<file path="src/rtl/data_cache.sv">
`timescale 1ns/1ps
// ---------------------------------------------------------------------------
// data_cache
//
// Direct-mapped, write-through, no-write-allocate data cache sitting between
// the memory stage and data_mem. Lines are one data word wide. Aligned loads
// hit in the request cycle. Aligned load misses refill the line with a word
// read and stall the pipeline for two cycles. Stores always go straight
// through to data_mem. Misaligned loads bypass the cache.
//
// Ports
//   clk        sole clock, all state on the rising edge
//   rst        synchronous, active-high reset
//   AddrMode   request mode: 0-4 loads (LB,LH,LW,LBU,LHU), 5-7 stores
//              (SB,SH,SW), 8-15 no access
//   A          request byte address
//   WD         store data, low bytes used according to mode
//   RD         load result, sign/zero extended according to mode
//   stall      request not complete; pipeline holds AddrMode/A/WD
//   mem_mode   mode driven to data_mem (4'b1000 = idle)
//   mem_addr   address driven to data_mem
//   mem_wd     write data driven to data_mem
//   mem_rd     combinational read data returned by data_mem
//   hit_count  (DCACHE_STATS_EN only) wrapping count of cached load hits
//   miss_count (DCACHE_STATS_EN only) wrapping count of refills started
//
// Optional feature
//   Define DCACHE_STATS_EN to add the hit/miss counters and their ports.
// ---------------------------------------------------------------------------
module data_cache #(
    parameter int DATA_WIDTH      = 32,
    parameter int ADDR_WIDTH      = 32,
    parameter int ADDR_REAL_WIDTH = 20,
    parameter int INDEX_BITS      = 6
) (
    input  logic                  clk,
    input  logic                  rst,
    input  logic [3:0]            AddrMode,
    input  logic [ADDR_WIDTH-1:0] A,
    input  logic [DATA_WIDTH-1:0] WD,
    output logic [DATA_WIDTH-1:0] RD,
    output logic                  stall,
    output logic [3:0]            mem_mode,
    output logic [ADDR_WIDTH-1:0] mem_addr,
    output logic [DATA_WIDTH-1:0] mem_wd,
    input  logic [DATA_WIDTH-1:0] mem_rd
`ifdef DCACHE_STATS_EN
    ,
    output logic [31:0]           hit_count,
    output logic [31:0]           miss_count
`endif
);

    localparam int LINES = 1 << INDEX_BITS;
    localparam int TAG_W = ADDR_REAL_WIDTH - INDEX_BITS - 2;
    localparam int LANES = DATA_WIDTH / 8;

    localparam logic [3:0] MODE_LB   = 4'b0000;
    localparam logic [3:0] MODE_LH   = 4'b0001;
    localparam logic [3:0] MODE_LW   = 4'b0010;
    localparam logic [3:0] MODE_LBU  = 4'b0011;
    localparam logic [3:0] MODE_LHU  = 4'b0100;
    localparam logic [3:0] MODE_SB   = 4'b0101;
    localparam logic [3:0] MODE_SH   = 4'b0110;
    localparam logic [3:0] MODE_SW   = 4'b0111;
    localparam logic [3:0] MODE_NONE = 4'b1000;

    typedef enum logic {
        ST_IDLE = 1'b0,
        ST_FILL = 1'b1
    } state_t;

    state_t state_reg;

    // Line storage. Read asynchronously so that a hit completes in the same
    // cycle the request is presented.
    logic [DATA_WIDTH-1:0] line_data_reg [LINES];
    logic [TAG_W-1:0]      line_tag_reg  [LINES];
    logic [LINES-1:0]      valid_reg;

    // Request decode
    logic                  is_load;
    logic                  is_store;
    logic                  aligned;
    logic [INDEX_BITS-1:0] index;
    logic [INDEX_BITS-1:0] idx_next;
    logic [TAG_W-1:0]      tag;
    logic                  fill_now;
    logic                  line_hit;
    logic [DATA_WIDTH-1:0] line_word;
    logic [7:0]            sel_byte;
    logic [15:0]           sel_half;
    logic [DATA_WIDTH-1:0] load_ext;
    logic [LANES-1:0]      byte_en;
    logic [DATA_WIDTH-1:0] merged_word;
    logic                  line_we;
    logic [DATA_WIDTH-1:0] line_wdata;

    assign is_load  = (AddrMode <= MODE_LHU);
    assign is_store = (AddrMode >= MODE_SB) && (AddrMode <= MODE_SW);

    always_comb begin
        case (AddrMode)
            MODE_LH, MODE_LHU, MODE_SH: aligned = ~A[0];
            MODE_LW, MODE_SW:           aligned = (A[1:0] == 2'b00);
            default:                    aligned = 1'b1;
        endcase
    end

    assign index    = A[INDEX_BITS+1:2];
    // A misaligned word store spills into the following word, whose index
    // is simply the next one (wrapping at the top of the array).
    assign idx_next = index + {{(INDEX_BITS-1){1'b0}}, 1'b1};
    assign tag      = A[ADDR_REAL_WIDTH-1:INDEX_BITS+2];
    assign fill_now = (state_reg == ST_FILL);

    assign line_word = line_data_reg[index];
    assign line_hit  = valid_reg[index] && (line_tag_reg[index] == tag);

    // Load extraction from the cached word, extended as data_mem would.
    assign sel_byte = line_word[{A[1:0], 3'b000} +: 8];
    assign sel_half = line_word[{A[1], 4'b0000} +: 16];

    always_comb begin
        case (AddrMode)
            MODE_LB:  load_ext = {{(DATA_WIDTH-8){sel_byte[7]}}, sel_byte};
            MODE_LH:  load_ext = {{(DATA_WIDTH-16){sel_half[15]}}, sel_half};
            MODE_LW:  load_ext = line_word;
            MODE_LBU: load_ext = {{(DATA_WIDTH-8){1'b0}}, sel_byte};
            MODE_LHU: load_ext = {{(DATA_WIDTH-16){1'b0}}, sel_half};
            default:  load_ext = '0;
        endcase
    end

    // Per-lane byte merge for store hits. Stores take their data from the
    // low bytes of WD, so a byte/half store replicates into the lane it
    // targets.
    genvar gi;
    generate
        for (gi = 0; gi < LANES; gi++) begin : g_lane
            logic [7:0] lane_wd;

            assign byte_en[gi] = (AddrMode == MODE_SW)
                              || ((AddrMode == MODE_SH) && (A[1] == 1'((gi / 2) % 2)))
                              || ((AddrMode == MODE_SB) && (A[1:0] == 2'(gi % 4)));

            assign lane_wd = (AddrMode == MODE_SB) ? WD[7:0] :
                             (AddrMode == MODE_SH) ? WD[8*(gi%2) +: 8] :
                                                     WD[8*gi +: 8];

            assign merged_word[8*gi +: 8] = byte_en[gi] ? lane_wd
                                                        : line_word[8*gi +: 8];
        end
    endgenerate

    // Line write: refill in FILL, or merge on an aligned store hit in IDLE.
    // Reset suppresses the write so an interrupted refill leaves no trace.
    assign line_we    = !rst && (fill_now || (is_store && aligned && line_hit));
    assign line_wdata = fill_now ? mem_rd : merged_word;

    always_ff @(posedge clk) begin
        if (line_we) begin
            line_data_reg[index] <= line_wdata;
            line_tag_reg[index]  <= tag;
        end
    end

    // Combinational request outputs. Hits must return data in the same
    // cycle, so RD/stall/mem_* are decoded directly from the request.
    always_comb begin
        stall    = 1'b0;
        mem_mode = MODE_NONE;
        mem_addr = A;
        mem_wd   = WD;
        RD       = '0;
        if (!rst) begin
            if (fill_now) begin
                stall    = 1'b1;
                mem_mode = MODE_LW;
                mem_addr = {A[ADDR_WIDTH-1:2], 2'b00};
            end else if (is_store) begin
                mem_mode = AddrMode;
            end else if (is_load && !aligned) begin
                // Uncached: data_mem deals with the misaligned access.
                mem_mode = AddrMode;
                RD       = mem_rd;
            end else if (is_load) begin
                if (line_hit) begin
                    RD = load_ext;
                end else begin
                    stall = 1'b1;
                end
            end
        end
    end

`ifdef DCACHE_STATS_EN
    logic [31:0] hit_cnt_reg;
    logic [31:0] miss_cnt_reg;
    // The completing cycle right after a refill is a hit by construction;
    // it is excluded from the hit count because it was already a miss.
    logic        fill_prev_reg;

    assign hit_count  = hit_cnt_reg;
    assign miss_count = miss_cnt_reg;
`endif

    always_ff @(posedge clk) begin
        if (rst) begin
            state_reg <= ST_IDLE;
            valid_reg <= '0;
`ifdef DCACHE_STATS_EN
            hit_cnt_reg   <= '0;
            miss_cnt_reg  <= '0;
            fill_prev_reg <= 1'b0;
`endif
        end else begin
            case (state_reg)
                ST_IDLE: begin
                    if (is_load && aligned && !line_hit) begin
                        state_reg <= ST_FILL;
                    end
                    if (is_store && !aligned) begin
                        // The store may straddle two words; drop both so
                        // neither can return stale bytes.
                        valid_reg[index]    <= 1'b0;
                        valid_reg[idx_next] <= 1'b0;
                    end
                end
                ST_FILL: begin
                    valid_reg[index] <= 1'b1;
                    state_reg        <= ST_IDLE;
                end
            endcase
`ifdef DCACHE_STATS_EN
            fill_prev_reg <= fill_now;
            if (!fill_now && is_load && aligned && line_hit && !fill_prev_reg) begin
                hit_cnt_reg <= hit_cnt_reg + 32'd1;
            end
            if (!fill_now && is_load && aligned && !line_hit) begin
                miss_cnt_reg <= miss_cnt_reg + 32'd1;
            end
`endif
        end
    end

endmodule

</file>
<file path="config.mk">
export PLATFORM = ihp-sg13g2
export DESIGN_NAME = data_cache
export DESIGN_NICKNAME = d
export VERILOG_FILES = /design/src/rtl/data_cache.sv
export SDC_FILE = /design/constraint.sdc
export NUM_CORES = 2
export LEC_CHECK = 0
export BUFFER_PORTS_ARGS = -buffer_cell sg13g2_buf_2
export CAP_MARGIN = 20
export CORE_MARGIN = 24
export CORE_UTILIZATION = 40
export CTS_CLUSTER_SIZE = 8
export DETAILED_ROUTE_END_ITERATION = 8
export SYNTH_ARGS = -nofsm -noshare
export SYNTH_HDL_FRONTEND = slang
export SYNTH_SLANG_ARGS = --single-unit
</file>
<file path="constraint.sdc">
create_clock -name clk -period 6.1 [get_ports clk]
set_clock_uncertainty 0.05 [all_clocks]
set_input_delay 0.305 -clock clk [delete_from_list [all_inputs] [get_ports clk]]
set_output_delay 0.305 -clock clk [all_outputs]
set_load 0.05 [all_outputs]
</file>
==> out/metrics.yaml <==
die:
  taps: 0
  io_pins: 203
  start_util_pct: 40.29
  die_h_um: 855.0
  die_w_um: 855.0
  rows: 212
  dieArea_um2: 731000
  fp.coreArea_um2: 646600
setup_path:
  cpPeakStageDelay_ns: 0.65
  required_ns: 5.74
  cp_cell_sequence: "buf_2, buf_8, buf_1, mux4_1, mux2_1, a221oi_1, a221oi_1, mux2_1, and4_1, a21oi_1, buf_1, o21ai_1, a21o_1, buf_2"
  startpoint: "A[2]"
  cp-start-kind: "input pin"
  arrival_ns: 4.81
  cp-end-kind: "output port"
  path_max_fanout: 8
  path_class: "in2out"
  reg2reg_from: "line_tag_reg[11][1]"
  crit_path_top_delay_cell: "a221oi_1"
cts:
  cts_inserted_buffers: 434
  root_buffer: "buf_16"
  htreeDepth: 6
  postCtsSetupBuffers: 0
  clk_latency_ns: 0.46
  cts_max_path_buffers: 4
  clk_pin_slew_ns: 0.02
  cts_num_sinks: 2881
  cts_tree: "done"
timing:
  period_needed_ns: 5.163
  drv_fanout: 0
  tightest_slew_ns: 1.179
  fmax_ghz: 0.1937
  post-route-period-util_pct: 84.65
  slew_viol_final: 0
  timing.setup.tns_ns: 0
  finalSetupViolations: 0
  hold_viol: 0
  grt_setup_unrepaired: "false"
  slew_headroom_pct: 52.97
run_status:
  status: "finished, final reports clean"
finish:
  nNetsFinal: 13040
  area_delta_synth_final_pct: 12.69
  drive_gt1_share_pct: 8.002
  nFillCells: 35140
  largest_reg_flops: 2048
  utilization_pct: 45.40
route:
  drc: 0
  wl_metal2_mm: 293.8
  routed-wl-metal4_mm: 18.13
  drtIter0Drc: 4591
  route.vias.total: 83620
  routed_wl_mm: 597.0
  dr.pass1.iters: 5
  vias_per_cell: 6.450
  avgRoutedWirePerCell_um: 46.04
  top_layer: "Metal5"
  wl_metal3_mm: 284.4
  ant_nets: 0
yosys:
  synth.distinct_cells: 39
  yosysMostFrequentCell: "mux2_1"
  ys_ff_latch: 2881
  yosysSeqAreaShare_pct: 54.18
  synth.avg_cell_area_um2: 28.55
  ys_top_cells_by_count: "mux2_1 (3010), dfrbpq_1 (2881), mux4_1 (772)"
  yosys.area.top_type: "dfrbpq_1"
  synth_top_area_share_pct: 54.18
  syn_area_um2: 260500
  yosys_warnings: 1
  syn_inst: 9125
  synthTopCellsByArea: "dfrbpq_1 (54%), mux2_1 (21%), mux4_1 (11%)"
  synthFlopType: "dfrbpq_1"
flow_run:
  cap_violations: 0
global_route:
  antenna_found_initial: 13
  grt_first_pass_wirelength_mm: 832.6
  grt.overflow.total: 0
  grt_max_degree: 9
  grt_use_total_pct: 10.12
  first_global_vias: 90520
min_path:
  min_from: "A[12]"
  hold_path_class: "in2reg"
power_and_ir_drop:
  power_density_nw_per_um2: 153.9
  leakage_nw: 24080
  vdd_drop_max_v: 0.003959
placed_design:
  portBuffers: 178
  dpl.hpwl_mm: 454.3
  gp_congestion: 0.5279
## cell type report
class                      instances  area (µm²)  area share [%]
sequential                      2881      141100           48.08
inverter                          79       435.5          0.1483
timing repair buffer            1638       14240           4.851
clock buffer                     458       20770           7.077
clock inverter                     1       5.443        0.001854
tie                             2881       20910           7.123
antenna                            5       27.22        0.009271
multi-input combinational       5022       96020           32.71
## path summary, 6_finish.rpt
| kind | slack [ns] | depth (start not counted) | endpoint |
|---|---|---|---|
| worst max-delay path | 0.94 | 14 | RD[31] |
| worst min-delay path | 0.15 | 2 | line_tag_reg[49][4] |
| worst max register to register | 2.42 | 13 | line_data_reg[17][29] |
| worst min register to register | 0.26 | 2 | valid_reg[42] |
## critical path: cells and delay by family
family | cells | cell delay, ns
and+or+nand+nor | 1 | 0.30
AOI/OAI and AO/OA | 5 | 2.31
buffers and inverters | 5 | 1.08
muxes | 3 | 0.77
## routing by layer
layer,vias up,global-route usage (%)
Metal5,-,0.01964
Metal4,40,0.4529
Metal3,1781,17.72
Metal2,40430,22.71
Metal1,41370,-
## per-stage QoR
stage	hold WS (ns)	power [W]	cells	worst slack [ns]	area, µm²
2_1_floorplan	0.2320	0.02814	12010	3.336	281400
3_3_place_gp	0.2426	0.02854	12500	0.8322	272600
3_5_place_dp	0.2488	0.02859	12500	0.7666	272600
4_1_cts	0.03237	0.04508	12960	0.9813	293500
5_1_grt	0.05001	0.04595	12960	0.7580	293500
6_report	0.1544	0.04518	12970	0.9366	293600
## logic make-up (layout without fill, tap and decap cells)
group	count (synthesis)	count (layout)	share of synthesized area (%)
buf+inv	1221	2176	8.960
simple gates	629	629	2.052
mux	3782	3782	32.26
other cells	1	2886	0.002786
compound gates	600	600	2.490
xor+xnor	11	11	0.06129
flops	2881	2881	54.18
## cells in the final DEF, fill, tap and decap left out, drive strengths merged
cell type,count
nor2b,54
or3,10
nand3b,3
and2,36
nand2b,75
a221oi,102
tiehi,2881
o21ai,262
inv,80
dlygate4sd3,6
nor2,200
or2,21
a21o,16
nor3,36
buf,2090
mux4,772
a21oi,134
and4,2
mux2,3010
xor2,2
nand4,6
nand2,125
nor4,20
antennanp,5
dfrbpq,2881
and3,3
nand3,32
xnor2,9
or4,6
a22oi,86
## what timing repair did
action,4_1_cts,5_1_grt
hold endpoints to repair,15,0
resized for setup,0,0
hold buffers,6,0
## report_power, final
part	total, W	switching (W)	internal [W]
Clock	0.0167	0.00582	0.0109
Sequential	0.0262	0.000122	0.0261
Combinational	0.00225	0.00126	0.000988
Total	0.0452	0.00720	0.0380
Power figures use the tool's default switching activity.
